File: config.mk
export PLATFORM = asap7
export DESIGN_NAME = and_run_monitor_flat
export DESIGN_NICKNAME = d
export VERILOG_FILES = /design/src/rtl/and_run_if.sv /design/src/rtl/and_run_monitor.sv /design/src/flat_wrapper.sv
export SDC_FILE = /design/constraint.sdc
export NUM_CORES = 1
export LEC_CHECK = 0
export BUFFER_PORTS_ARGS = -buffer_cell BUFx2_ASAP7_75t_R
export CAP_MARGIN = 20
export CORE_MARGIN = 1
export CORE_UTILIZATION = 44
export CORNER = TC
export DETAILED_ROUTE_END_ITERATION = 10
export HOLD_SLACK_MARGIN = 15.0
export PLACE_DENSITY = 0.66
export SLEW_MARGIN = 20
export SYNTH_ARGS = -nofsm -noshare
export SYNTH_HDL_FRONTEND = slang
export SYNTH_SLANG_ARGS = --single-unit
File: constraint.sdc
# times in ps, capacitances in fF
create_clock -name clk -period 300 [get_ports clk]
set_input_delay 60 -clock clk [delete_from_list [all_inputs] [get_ports clk]]
set_output_delay 60 -clock clk [all_outputs]
set_load 3 [all_outputs]
File: src/rtl/and_run_if.sv
// Bus between the AND-stage run monitor and its environment: run input,
// clear strobe, report handshake and status outputs.
interface and_run_if #(
    parameter int unsigned CNT_W = 8
);
    logic             y_in;
    logic             clear;
    logic             rpt_ready;
    logic             rpt_valid;
    logic [CNT_W-1:0] rpt_len;
    logic [CNT_W-1:0] event_cnt;
    logic             overflow;
    logic             busy;

    // Environment side: drives the run input, clear and report acceptance
    modport master (
        output y_in,
        output clear,
        output rpt_ready,
        input  rpt_valid,
        input  rpt_len,
        input  event_cnt,
        input  overflow,
        input  busy
    );

    // Monitor side
    modport slave (
        input  y_in,
        input  clear,
        input  rpt_ready,
        output rpt_valid,
        output rpt_len,
        output event_cnt,
        output overflow,
        output busy
    );
endinterface

File: src/rtl/and_run_monitor.sv
// Measures contiguous high runs of the AND-stage output. Runs of at least
// MIN_RUN cycles are counted and offered through a one-entry valid/ready
// report register; qualifying runs that find the slot occupied are dropped
// and flagged in a sticky overflow bit.
module and_run_monitor #(
    parameter int unsigned CNT_W   = 8,
    parameter int unsigned MIN_RUN = 3
) (
    input  logic       clk,
    input  logic       rst_n,
    and_run_if.slave   bus
);
    localparam logic [CNT_W-1:0] CNT_MAX   = {CNT_W{1'b1}};
    localparam logic [CNT_W-1:0] MIN_LEN   = CNT_W'(MIN_RUN);
    localparam logic [CNT_W-1:0] CNT_ONE   = CNT_W'(1);
    localparam logic [CNT_W-1:0] CNT_ZERO  = '0;

    typedef enum logic {
        IDLE = 1'b0,
        RUN  = 1'b1
    } state_t;

    state_t           state_q,     state_d;
    logic [CNT_W-1:0] run_len_q,   run_len_d;
    logic             rpt_valid_q, rpt_valid_d;
    logic [CNT_W-1:0] rpt_len_q,   rpt_len_d;
    logic [CNT_W-1:0] event_cnt_q, event_cnt_d;
    logic             overflow_q,  overflow_d;
    logic             busy_q,      busy_d;

    logic             xfer_c;
    logic             run_end_c;
    logic             qualify_c;

    // State and output registers
    always_ff @(posedge clk or negedge rst_n) begin
        if (!rst_n) begin
            state_q     <= IDLE;
            run_len_q   <= CNT_ZERO;
            rpt_valid_q <= 1'b0;
            rpt_len_q   <= CNT_ZERO;
            event_cnt_q <= CNT_ZERO;
            overflow_q  <= 1'b0;
            busy_q      <= 1'b0;
        end else begin
            state_q     <= state_d;
            run_len_q   <= run_len_d;
            rpt_valid_q <= rpt_valid_d;
            rpt_len_q   <= rpt_len_d;
            event_cnt_q <= event_cnt_d;
            overflow_q  <= overflow_d;
            busy_q      <= busy_d;
        end
    end

    // Next-state: run measurement, report slot management and clear
    always_comb begin
        state_d     = state_q;
        run_len_d   = run_len_q;
        rpt_valid_d = rpt_valid_q;
        rpt_len_d   = rpt_len_q;
        event_cnt_d = event_cnt_q;
        overflow_d  = overflow_q;
        xfer_c      = 1'b0;
        run_end_c   = 1'b0;
        qualify_c   = 1'b0;

        if (bus.clear) begin
            state_d     = IDLE;
            run_len_d   = CNT_ZERO;
            rpt_valid_d = 1'b0;
            rpt_len_d   = CNT_ZERO;
            event_cnt_d = CNT_ZERO;
            overflow_d  = 1'b0;
        end else begin
            xfer_c = rpt_valid_q && bus.rpt_ready;
            if (xfer_c) begin
                rpt_valid_d = 1'b0;
            end

            unique case (state_q)
                IDLE: begin
                    if (bus.y_in) begin
                        run_len_d = CNT_ONE;
                        state_d   = RUN;
                    end
                end
                RUN: begin
                    if (bus.y_in) begin
                        // A saturated run keeps running at CNT_MAX
                        if (run_len_q != CNT_MAX) begin
                            run_len_d = run_len_q + CNT_ONE;
                        end
                    end else begin
                        run_end_c = 1'b1;
                        run_len_d = CNT_ZERO;
                        state_d   = IDLE;
                    end
                end
                default: begin
                    state_d   = IDLE;
                    run_len_d = CNT_ZERO;
                end
            endcase

            qualify_c = run_end_c && (run_len_q >= MIN_LEN);
            if (qualify_c) begin
                if (event_cnt_q != CNT_MAX) begin
                    event_cnt_d = event_cnt_q + CNT_ONE;
                end
                // Slot is free if empty or being drained on this same edge
                if (!rpt_valid_q || xfer_c) begin
                    rpt_valid_d = 1'b1;
                    rpt_len_d   = run_len_q;
                end else begin
                    overflow_d  = 1'b1;
                end
            end
        end
    end

    // busy tracks the registered FSM state
    always_comb begin
        busy_d = (state_d == RUN);
    end

    assign bus.rpt_valid = rpt_valid_q;
    assign bus.rpt_len   = rpt_len_q;
    assign bus.event_cnt = event_cnt_q;
    assign bus.overflow  = overflow_q;
    assign bus.busy      = busy_q;

endmodule

File: src/flat_wrapper.sv
// flat-port wrapper written by rule: the top's interface ports become plain ports
module and_run_monitor_flat 
#(
    parameter int unsigned CNT_W   = 8,
    parameter int unsigned MIN_RUN = 3
)
  (clk, rst_n, bus_y_in, bus_clear, bus_rpt_ready, bus_rpt_valid, bus_rpt_len, bus_event_cnt, bus_overflow, bus_busy);
  and_run_if #(.CNT_W(CNT_W)) bus_i ();
  input  logic clk;
  input  logic rst_n;
  input wire logic [$bits(bus_i.y_in)-1:0] bus_y_in;
  input wire logic [$bits(bus_i.clear)-1:0] bus_clear;
  input wire logic [$bits(bus_i.rpt_ready)-1:0] bus_rpt_ready;
  output wire logic [$bits(bus_i.rpt_valid)-1:0] bus_rpt_valid;
  output wire logic [$bits(bus_i.rpt_len)-1:0] bus_rpt_len;
  output wire logic [$bits(bus_i.event_cnt)-1:0] bus_event_cnt;
  output wire logic [$bits(bus_i.overflow)-1:0] bus_overflow;
  output wire logic [$bits(bus_i.busy)-1:0] bus_busy;
  assign bus_i.y_in = bus_y_in;
  assign bus_i.clear = bus_clear;
  assign bus_i.rpt_ready = bus_rpt_ready;
  assign bus_rpt_valid = bus_i.rpt_valid;
  assign bus_rpt_len = bus_i.rpt_len;
  assign bus_event_cnt = bus_i.event_cnt;
  assign bus_overflow = bus_i.overflow;
  assign bus_busy = bus_i.busy;
  and_run_monitor #(.CNT_W(CNT_W), .MIN_RUN(MIN_RUN)) u_core (.clk(clk), .rst_n(rst_n), .bus(bus_i));
endmodule
==> results of run 1 <==
synthesized netlist by cell type:
| cell | count |
|---|---|
| NOR2x1 | 6 |
| DFFASRHQNx1 | 27 |
| BUFx6f | 1 |
| AOI211x1 | 2 |
| AND5x1 | 1 |
| OR4x1 | 4 |
| OA211x2 | 5 |
| AOI22x1 | 2 |
| OR2x2 | 4 |
| AO21x1 | 16 |
| OAI21x1 | 8 |
| OR3x1 | 8 |
| TIEHIx1 | 1 |
| AND3x1 | 4 |
| AND4x1 | 1 |
| AO21x2 | 1 |
| INVx1 | 26 |
| OA21x2 | 8 |
| BUFx2 | 6 |
| AOI21x1 | 15 |
| AND2x2 | 5 |
| OR5x1 | 3 |
sequential cells by signal, summed over array words and instances, names as in the netlist:
signal and count:
u_core.state_q 1, u_core.bus.rpt_len 8, u_core.run_len_q 8, u_core.bus.event_cnt 8, u_core.bus.rpt_valid 1, u_core.bus.overflow 1
stage by stage:
stage | std cells | hold slack [ps]
floorplan | 180 | 38.8
global placement | 249 | 58.0
detailed placement | 249 | 58.7
CTS | 253 | 21.0
global route | 253 | 21.1
finish | 253 | 18.4
routing by layer:
layer | share of wire [%] | track usage [%] | wire, um | vias up
M7 | 0 | 0 | 0 | -
M6 | 0 | 0 | 0 | 0
M5 | 3.6 | 2.24 | 14 | 0
M4 | 8.3 | 1.77 | 32 | 20
M3 | 48 | 12.2 | 185 | 65
M2 | 40 | 14.9 | 154 | 838
M1 | - | - | - | 598
logic make-up (layout without fill, tap and decap cells):
kind of cell | count (synthesis) | count (layout) | share of synthesized area [%]
AOI/OAI and AO/OA | 57 | 57 | 28.9
DFF | 27 | 27 | 47.5
other | 1 | 27 | 0.203
buffers and inverters | 33 | 56 | 7.98
and+or+nand+nor | 36 | 36 | 15.5
worst paths after layout:
check | startpoint | endpoint | cells after the start
max reg2reg | u_core.run_len_q[1] | u_core.bus.event_cnt[6] | 4
min in group clk | bus_y_in | u_core.state_q | 2
max in group asynchronous | rst_n | u_core.run_len_q[5] | 1
max | u_core.run_len_q[1] | u_core.bus.event_cnt[6] | 4
min | rst_n | u_core.bus.event_cnt[1] | 1
min reg2reg | u_core.bus.rpt_len[4] | u_core.bus.rpt_len[4] | 1
power groups by stage:
stage                     Sequential, mW  Clock (mW)  Combinational, mW
after floorplan                   0.0617           0             0.0116
after global placement            0.0618           0             0.0158
after detailed placement          0.0619           0             0.0158
after CTS                         0.0595      0.0458             0.0158
after global routing              0.0595      0.0485             0.0169
final                             0.0594      0.0448             0.0158
area by class of cell:
cell class	instances	area, sq um	area share, %
Multi-Input combinational cell	93	9.56	37.1
Inverter	26	1.14	4.41
Timing Repair Buffer	26	1.94	7.51
Tap cell	50	1.46	5.65
Tie cell	27	1.18	4.58
Sequential cell	27	10.2	39.7
Clock buffer	4	0.292	1.13
==> summary.md, run 1 <==
| Metric | Value |
|---|---|
| Starting Density | `45.9%` |
| Global Route Usage Sum | `6.34%` |
| Drt via density | `6.01` |
| Critical path class | `flip-flop to flip-flop` |
| Layout Utilization | `54.9%` |
| Placed cell area | `25.5 sq um` |
| CTS Buf Count | `3` |
| Share of layout cells above drive strength 1 | `26.1%` |
| Outcome | `finished, final reports clean` |
| Vias in the first global route | `1407` |
| Final setup vio count | `0` |
| Most frequent cells in the layout | `27 x BUFx2, 27 x DFFASRHQNx1, 27 x TIEHIx1` |
| Iter 0 DRT Violations | `36` |
| Fin nets | `209` |
| Sw frac | `35.7%` |
| Worst-skew pair later-pin latency | `51 ps` |
| CP Cell Sequence | `OA211x2 -> AO21x2 -> OR5x1 -> OA211x2` |
| IO Port Bufs | `23` |
| Pin count of the biggest net entering global routing | `28` |
| NetSw | `0.0428 mW` |
| Detailed Place HPWL | `300 um` |
| Die width | `9 um` |
| Internal reg-to-reg setup slack | `32 ps` |
| # IOs | `24` |
| Final TNS setup | `0 ps` |
| Layout area overhead | `19.7%` |
| Most used cell, CP | `OA211x2` |
| Type of the worst min-delay path | `primary input to asynchronous set/reset pin` |
| Power after layout | `0.120 mW` |
| CP max FO | `11` |
| Worst-path clk slew | `45 ps` |
| Core box area | `47.0 sq um` |
| Cells after Synth | `154` |
| MaxCap Viol Count | `0` |
| Antenna Cells | `0` |
| Maximum clock rate | `3730 MHz` |
| Post-CTS Hold Buffers | `0` |
| Slew at the pin closest to its max-slew limit | `117 ps` |
| Data arrival, critical path | `319 ps` |
| Final clock skew | `4.87 ps` |
| Final Hold Fails | `0` |
| WL/cell | `1.53 um` |
| H-tree depth | `1` |
| Die H | `9 um` |
| Post-synth top area cell | `DFFASRHQNx1` |
| Synthesis-stage register bit count | `27` |
| Root Driver | `BUFx2` |
| Global-route wire length before repair | `651 um` |
| Normalized max-slew margin | `63.3%` |
| Syn Area/Cell | `0.140 sq um` |
| Via count | `1521` |
| Clock power share | `37.3%` |
| CTS resizes | `0` |
| Clk buf depth | `2` |
| PD cells | `4650 nW/um^2` |
| Logic gate share of total power | `13.1%` |
| Crit-path slowest cell | `DFFASRHQNx1` |
| # fillers | `265` |
| Register area share after synthesis | `47.5%` |
| CP endpoint kind | `flip-flop` |
| Drt drc | `0` |
| RSZ-0062 raised after global routing | `no` |
| Die area | `81.0 sq um` |
| Tcrit/Tclk final | `89.5%` |
| Leak pwr | `17.9 nW` |
| Distinct cells, synth | `22` |
| Slew Limit Fails | `0` |
| Final Instance Area | `25.8 sq um` |
| Synth area leaders | `DFFASRHQNx1 47%, AOI21x1 8.1%, AO21x1 6.5%` |
| RD Place Congestion | `0.497` |
| Max incr delay on CP | `88 ps` |
| Reg power frac | `49.6%` |
| Worst EP required | `350 ps` |
| Mapped cell area | `21.6 sq um` |
| Max IR drop VDD | `1.60 mV` |
| Grt ovf | `0` |
| Ys Warns | `1` |
| Synth top area share | `47.5%` |
| Post-Route WL | `387 um` |
| Startpoint types | `flip-flop` |
| Delay-heaviest family, CP | `compound AO/OA/AOI/OAI gates` |
| DRT Pass-1 Iters | `4` |
| ANT nets after route | `0` |
| Post-CTS setup buffers | `0` |
| Clock sinks | `27` |
| P_int | `0.0772 mW` |
| Row count | `25` |
| CTS tree | `built` |
| Worst path bufs/invs | `0` |
| Setup ws final | `31.6 ps` |
| Pre-CTS WS | `38.6 ps` |
| Final min period | `268 ps` |
No activity file was read; power rests on OpenSTA's default activity.
==> inputs of run 2 (changes only) <==
- BUFFER_PORTS_ARGS: -buffer_cell BUFx2_ASAP7_75t_R -> -buffer_cell BUFx4_ASAP7_75t_R
- GPL_ROUTABILITY_DRIVEN: default -> 0
- clock period: 300 -> 337 ps (I/O delays scaled with it)
==> run 2 against run 1 <==
Against the previous run:
- sequential share of layout area decreased by 0.62 points
- cell count decreased by 1.2%
- critical path depth unchanged
- global-route usage about the same
- power decreased by 11%
- largest cell class unchanged
==> summary.md, run 2 (same netlist as run 1, synthesis figures left out) <==
| Metric | Value |
|---|---|
| Outcome | `finished, final reports clean` |
| NetSw | `0.0381 mW` |
| WL/cell | `1.57 um` |
| Row count | `25` |
| Drt drc | `0` |
| Normalized max-slew margin | `75.1%` |
| Layout Utilization | `55.8%` |
| DRT Pass-1 Iters | `3` |
| # IOs | `24` |
| Slew at the pin closest to its max-slew limit | `79.5 ps` |
| Leak pwr | `19.4 nW` |
| Most used cell, CP | `OA211x2` |
| Type of the worst min-delay path | `primary input to asynchronous set/reset pin` |
| Max incr delay on CP | `89 ps` |
| H-tree depth | `1` |
| Most frequent cells in the layout | `27 x DFFASRHQNx1, 27 x TIEHIx1, 26 x INVx1` |
| # fillers | `254` |
| RSZ-0062 raised after global routing | `no` |
| ANT nets after route | `0` |
| Pre-CTS WS | `75.4 ps` |
| Core box area | `47.0 sq um` |
| Clk buf depth | `2` |
| Final TNS setup | `0 ps` |
| Final Hold Fails | `0` |
| Worst EP required | `386 ps` |
| Global-route wire length before repair | `654 um` |
| Final min period | `269 ps` |
| Crit-path slowest cell | `DFFASRHQNx1` |
| Clock power share | `37.1%` |
| Worst-skew pair later-pin latency | `51 ps` |
| Final setup vio count | `0` |
| Clock sinks | `27` |
| CP endpoint kind | `flip-flop` |
| Die width | `9 um` |
| Internal reg-to-reg setup slack | `68 ps` |
| Iter 0 DRT Violations | `27` |
| CTS Buf Count | `3` |
| Grt ovf | `0` |
| Final clock skew | `4.86 ps` |
| Setup ws final | `67.6 ps` |
| Root Driver | `BUFx2` |
| Startpoint types | `flip-flop` |
| Maximum clock rate | `3710 MHz` |
| Pin count of the biggest net entering global routing | `28` |
| Fin cells | `250` |
| Post-CTS setup buffers | `0` |
| Post-Route WL | `392 um` |
| Dpl cells | `246` |
| Global Route Usage Sum | `6.35%` |
| CP Cell Sequence | `OA211x2 -> AO21x2 -> OR5x1 -> OA211x2` |
| Sw frac | `35.5%` |
| Drt via density | `6.14` |
| Starting Density | `45.9%` |
| IO Port Bufs | `23` |
| FF+latch area | `10.2 sq um` |
| Reg power frac | `49.4%` |
| CTS resizes | `0` |
| Slew Limit Fails | `0` |
| CTS tree | `built` |
| Share of layout cells above drive strength 1 | `25.0%` |
| Data arrival, critical path | `318 ps` |
| PD cells | `4090 nW/um^2` |
| Via count | `1534` |
| Post-CTS Hold Buffers | `0` |
| Vias in the first global route | `1483` |
| CP max FO | `11` |
| Die area | `81.0 sq um` |
| MaxCap Viol Count | `0` |
| Layout area overhead | `21.6%` |
| Fin nets | `206` |
| Tcrit/Tclk final | `79.9%` |
| Power after layout | `0.107 mW` |
| Multi-input gate area | `9.56 sq um` |
| Max IR drop VDD | `1.39 mV` |
| Worst-path clk slew | `45 ps` |
| Antenna Cells | `0` |
| Detailed Place HPWL | `302 um` |
| Critical path class | `flip-flop to flip-flop` |
| Die H | `9 um` |
| P_int | `0.0691 mW` |
| Logic gate share of total power | `13.5%` |
[run 2: cell types whose count changed in the layout (fill, tap and decap cells not counted), sizes merged]
cell  before  now
BUF       30   27
[run 2: power groups by stage]
stage               Sequential, mW  Clock, mW  Combinational (mW)
floorplan                   0.0549          0              0.0104
global placement            0.0550          0              0.0143
detailed placement          0.0551          0              0.0144
CTS                         0.0529     0.0402              0.0144
global route                0.0530     0.0422              0.0153
finish                      0.0529     0.0397              0.0145
[run 2: routing by layer]
layer  share of wire (%)  routed length, um  vias to the layer above  GRT usage (%)
M1                     -                  -                      592              -
M2                    38                147                      839           14.6
M3                    50                195                       88           12.7
M4                   8.9                 35                       15           1.51
M5                   3.3                 13                        0           2.18
M6                     0                  0                        0              0
M7                     0                  0                        -              0
[run 2: area by class of cell]
cell class | count | share of cell area [%]
tie | 27 | 4.51
timing repair buffer | 23 | 8.95
multi-input combinational | 93 | 36.5
sequential | 27 | 39.0
clock buffer | 4 | 1.11
tap | 50 | 5.56
inverter | 26 | 4.34
[run 2: final timing paths]
kind / start / to / depth (start not counted)
min in group clk: bus_clear / u_core.bus.event_cnt[7] / 2
max in group asynchronous: rst_n / u_core.run_len_q[1] / 1
worst max-delay path: u_core.run_len_q[1] / u_core.bus.event_cnt[6] / 4
worst min register to register: u_core.bus.rpt_len[0] / u_core.bus.rpt_len[0] / 1
worst min-delay path: rst_n / u_core.bus.event_cnt[0] / 1
worst max register to register: u_core.run_len_q[1] / u_core.bus.event_cnt[6] / 4
[run 2: critical path, delay by kind of cell, from the launching register on]
kind,cells,cell delay [ps]
AOI/OAI and AO/OA,3,128
DFF,1,89
and+or+nand+nor,1,50
[run 2: metrics by stage]
stage	instance area, sq um	hold WS (ps)
floorplan	22.7	46.2
global placement	25.9	57.9
detailed placement	25.9	58.3
CTS	26.2	19.6
global route	26.2	18.4
finish	26.2	18.8
==> inputs of run 3 (changes only) <==
- ABC_AREA: default -> 1
- PLACE_DENSITY: 0.66 -> 0.67
- clock period: 337 -> 230 ps (I/O delays scaled with it)
==> run 3 against run 2 <==
Against the previous run:
- sequential share of layout area decreased by 10 points
- utilization increased by 9.4 points
- via count increased by 15%
- global-route usage decreased by 0.054 points
- power increased by 76%
- synthesized cell count increased by 14%
- maximum frequency increased by 17%
- sequential power increased by 50%
- clock skew increased by 1.0 ps
- largest cell class is now multi-input gates
==> summary.md, run 3 <==
| Metric | Value |
|---|---|
| Worst R2R Path Depth | `7` |
| Dpl cells | `303` |
| Clock sinks | `27` |
| Top post-synthesis cells by count | `34 x NAND2x1, 27 x DFFASRHQNx1, 24 x INVx1` |
| Synth area leaders | `DFFASRHQNx1 41%, NAND2x1 12%, OAI21x1 9.4%` |
| Data arrival, critical path | `270 ps` |
| Worst-path clk slew | `47 ps` |
| IO Port Bufs | `23` |
| Final min period | `229 ps` |
| Worst-skew pair later-pin latency | `52 ps` |
| CP endpoint kind | `flip-flop` |
| ANT nets after route | `0` |
| CTS tree | `built` |
| Final setup vio count | `0` |
| Share of layout cells above drive strength 1 | `43.8%` |
| Grt ovf | `0` |
| Power after layout | `0.188 mW` |
| CP max FO | `4` |
| MaxCap Viol Count | `0` |
| Synth top area share | `41.3%` |
| Ys Warns | `1` |
| Post-synth top area cell | `DFFASRHQNx1` |
| HP Start | `bus_y_in` |
| Startpoint types | `flip-flop` |
| CTS Buf Count | `3` |
| Max IR drop VDD | `2.39 mV` |
| Antenna Cells | `0` |
| Hold slack | `19.2 ps` |
| Vias in the first global route | `1721` |
| Global-route wire length before repair | `733 um` |
| Internal reg-to-reg setup slack | `0.5 ps` |
| Pre-CTS WS | `-5.97 ps` |
| Hold Path End | `u_core.state_q` |
| P_int | `0.124 mW` |
| Most frequent cells in the layout | `51 x BUFx3, 31 x NAND2x1, 27 x DFFASRHQNx1, 27 x TIEHIx1, 20 x OAI21x1` |
| Slew at the pin closest to its max-slew limit | `117 ps` |
| Top FF cell, synth | `DFFASRHQNx1` |
| Fin nets | `287` |
| Synthesis-stage register bit count | `27` |
| Sw frac | `34.1%` |
| # IOs | `24` |
| Drt drc | `0` |
| Most common cell in the netlist | `NAND2x1` |
| Most common cell after layout, fill and taps aside | `BUFx3` |
| Final Instance Area | `35.4 sq um` |
| FF+latch area | `10.2 sq um` |
| Layout area overhead | `43.0%` |
| Worst r2r dst | `u_core.bus.event_cnt[0]` |
| RSZ-0062 raised after global routing | `yes` |
| Die area | `90.3 sq um` |
| Tcrit/Tclk final | `99.8%` |
| Starting Density | `45.6%` |
| Normalized max-slew margin | `63.5%` |
| # fillers | `298` |
| Row count | `27` |
| DRT Pass-1 Iters | `3` |
| WL/cell | `1.29 um` |
| H-tree depth | `1` |
| Global Route Usage Sum | `6.29%` |
| Clk buf depth | `2` |
| Setup ws final | `0.534 ps` |
| Reg-to-Reg Start | `u_core.run_len_q[1]` |
| Logic gate share of total power | `19.2%` |
| Multi-input gate area | `12.8 sq um` |
| Clock power share | `38.8%` |
| Final Hold Fails | `0` |
| Core box area | `54.3 sq um` |
| Root Driver | `BUFx2` |
| Placed cell area | `31.6 sq um` |
| Die H | `9.50 um` |
| Final clock skew | `5.89 ps` |
| Distinct cells, synth | `26` |
| Die width | `9.50 um` |
| Detailed Place HPWL | `317 um` |
| Iter 0 DRT Violations | `24` |
| Drt via density | `5.25` |
| Reg power frac | `42.0%` |
| Final TNS setup | `0 ps` |
| Worst EP required | `271 ps` |
| Pin count of the biggest net entering global routing | `28` |
| Via count | `1759` |
| Slew Limit Fails | `0` |
| Layout Utilization | `65.2%` |
| PD cells | `5310 nW/um^2` |
| Type of the worst min-delay path | `primary input to flip-flop` |
| Leak pwr | `34.3 nW` |
| Asr flop ratio synth | `100%` |
| Syn Area/Cell | `0.141 sq um` |
| Maximum clock rate | `4360 MHz` |
| Mapped cell area | `24.8 sq um` |
| Critical path class | `flip-flop to flip-flop` |
| Cells after Synth | `176` |
| NetSw | `0.0642 mW` |
| Register area share after synthesis | `41.3%` |
| Hold Crit Depth | `3` |
| Fin cells | `335` |
| Post-Route WL | `432 um` |
| Outcome | `finished, final reports clean` |
run 3: layer usage:
metal / up-vias / GRT usage, % / wire length [um]
M5: 0 / 1.78 / 11
M1: 728 / - / -
M6: 0 / 0 / 0
M4: 14 / 1.52 / 32
M3: 72 / 12.5 / 217
M2: 945 / 14.8 / 171
M7: - / 0 / 0
run 3: repair_timing:
action | in CTS | in global routing
endpoints found under the hold margin | 28 | 0
pin swaps | 11 | 15
setup endpoints to repair | 22 | 29
gates resized for setup | 10 | 16
setup buffers | 18 | 7
hold buffers | 3 | 0
run 3: cell type report:
cell class	count	share of cell area, %
timing repair buffer	81	21.9
multi-input combinational	114	36.2
inverter	28	4.03
tie	27	3.33
sequential	27	28.9
tap	54	4.45
clock buffer	4	1.19
run 3: kinds of logic after synthesis:
logic type      count (synthesis)  share of synthesized area (%)
xor+xnor                        5                           3.24
flops                          27                           41.3
compound gates                 43                           20.3
simple gates                   66                           26.1
other cells                     1                          0.177
buf+inv                        34                           8.89
run 3: worst max path at each step:
stage	startpoint	to	slack, ps	cells after the start
2_1_floorplan	u_core.run_len_q[0]	u_core.run_len_q[6]	-21	6
3_3_place_gp	u_core.run_len_q[3]	u_core.run_len_q[5]	-4	7
3_5_place_dp	u_core.run_len_q[3]	u_core.run_len_q[5]	-6	7
4_1_cts	u_core.bus.event_cnt[5]	u_core.bus.event_cnt[1]	-2	8
5_1_grt	u_core.run_len_q[1]	u_core.bus.event_cnt[0]	-8	7
6_report	u_core.run_len_q[1]	u_core.bus.event_cnt[0]	0.5	7
run 3: power groups by stage:
stage / logic [mW] / registers (mW) / clock network, mW
3_5_place_dp: 0.0312 / 0.0823 / 0
6_report: 0.0360 / 0.0791 / 0.0730
3_3_place_gp: 0.0311 / 0.0823 / 0
4_1_cts: 0.0346 / 0.0791 / 0.0745
5_1_grt: 0.0379 / 0.0791 / 0.0785
2_1_floorplan: 0.0190 / 0.0836 / 0
run 3: worst max-delay path, stage by stage (launching register included):
cell and delay [ps]:
DFFASRHQNx1 75, NOR2x2 21, NOR2x1 16, AOI21x1 21, BUFx3 27, AOI21x1 24, NOR2x1 21, NOR2x1 12
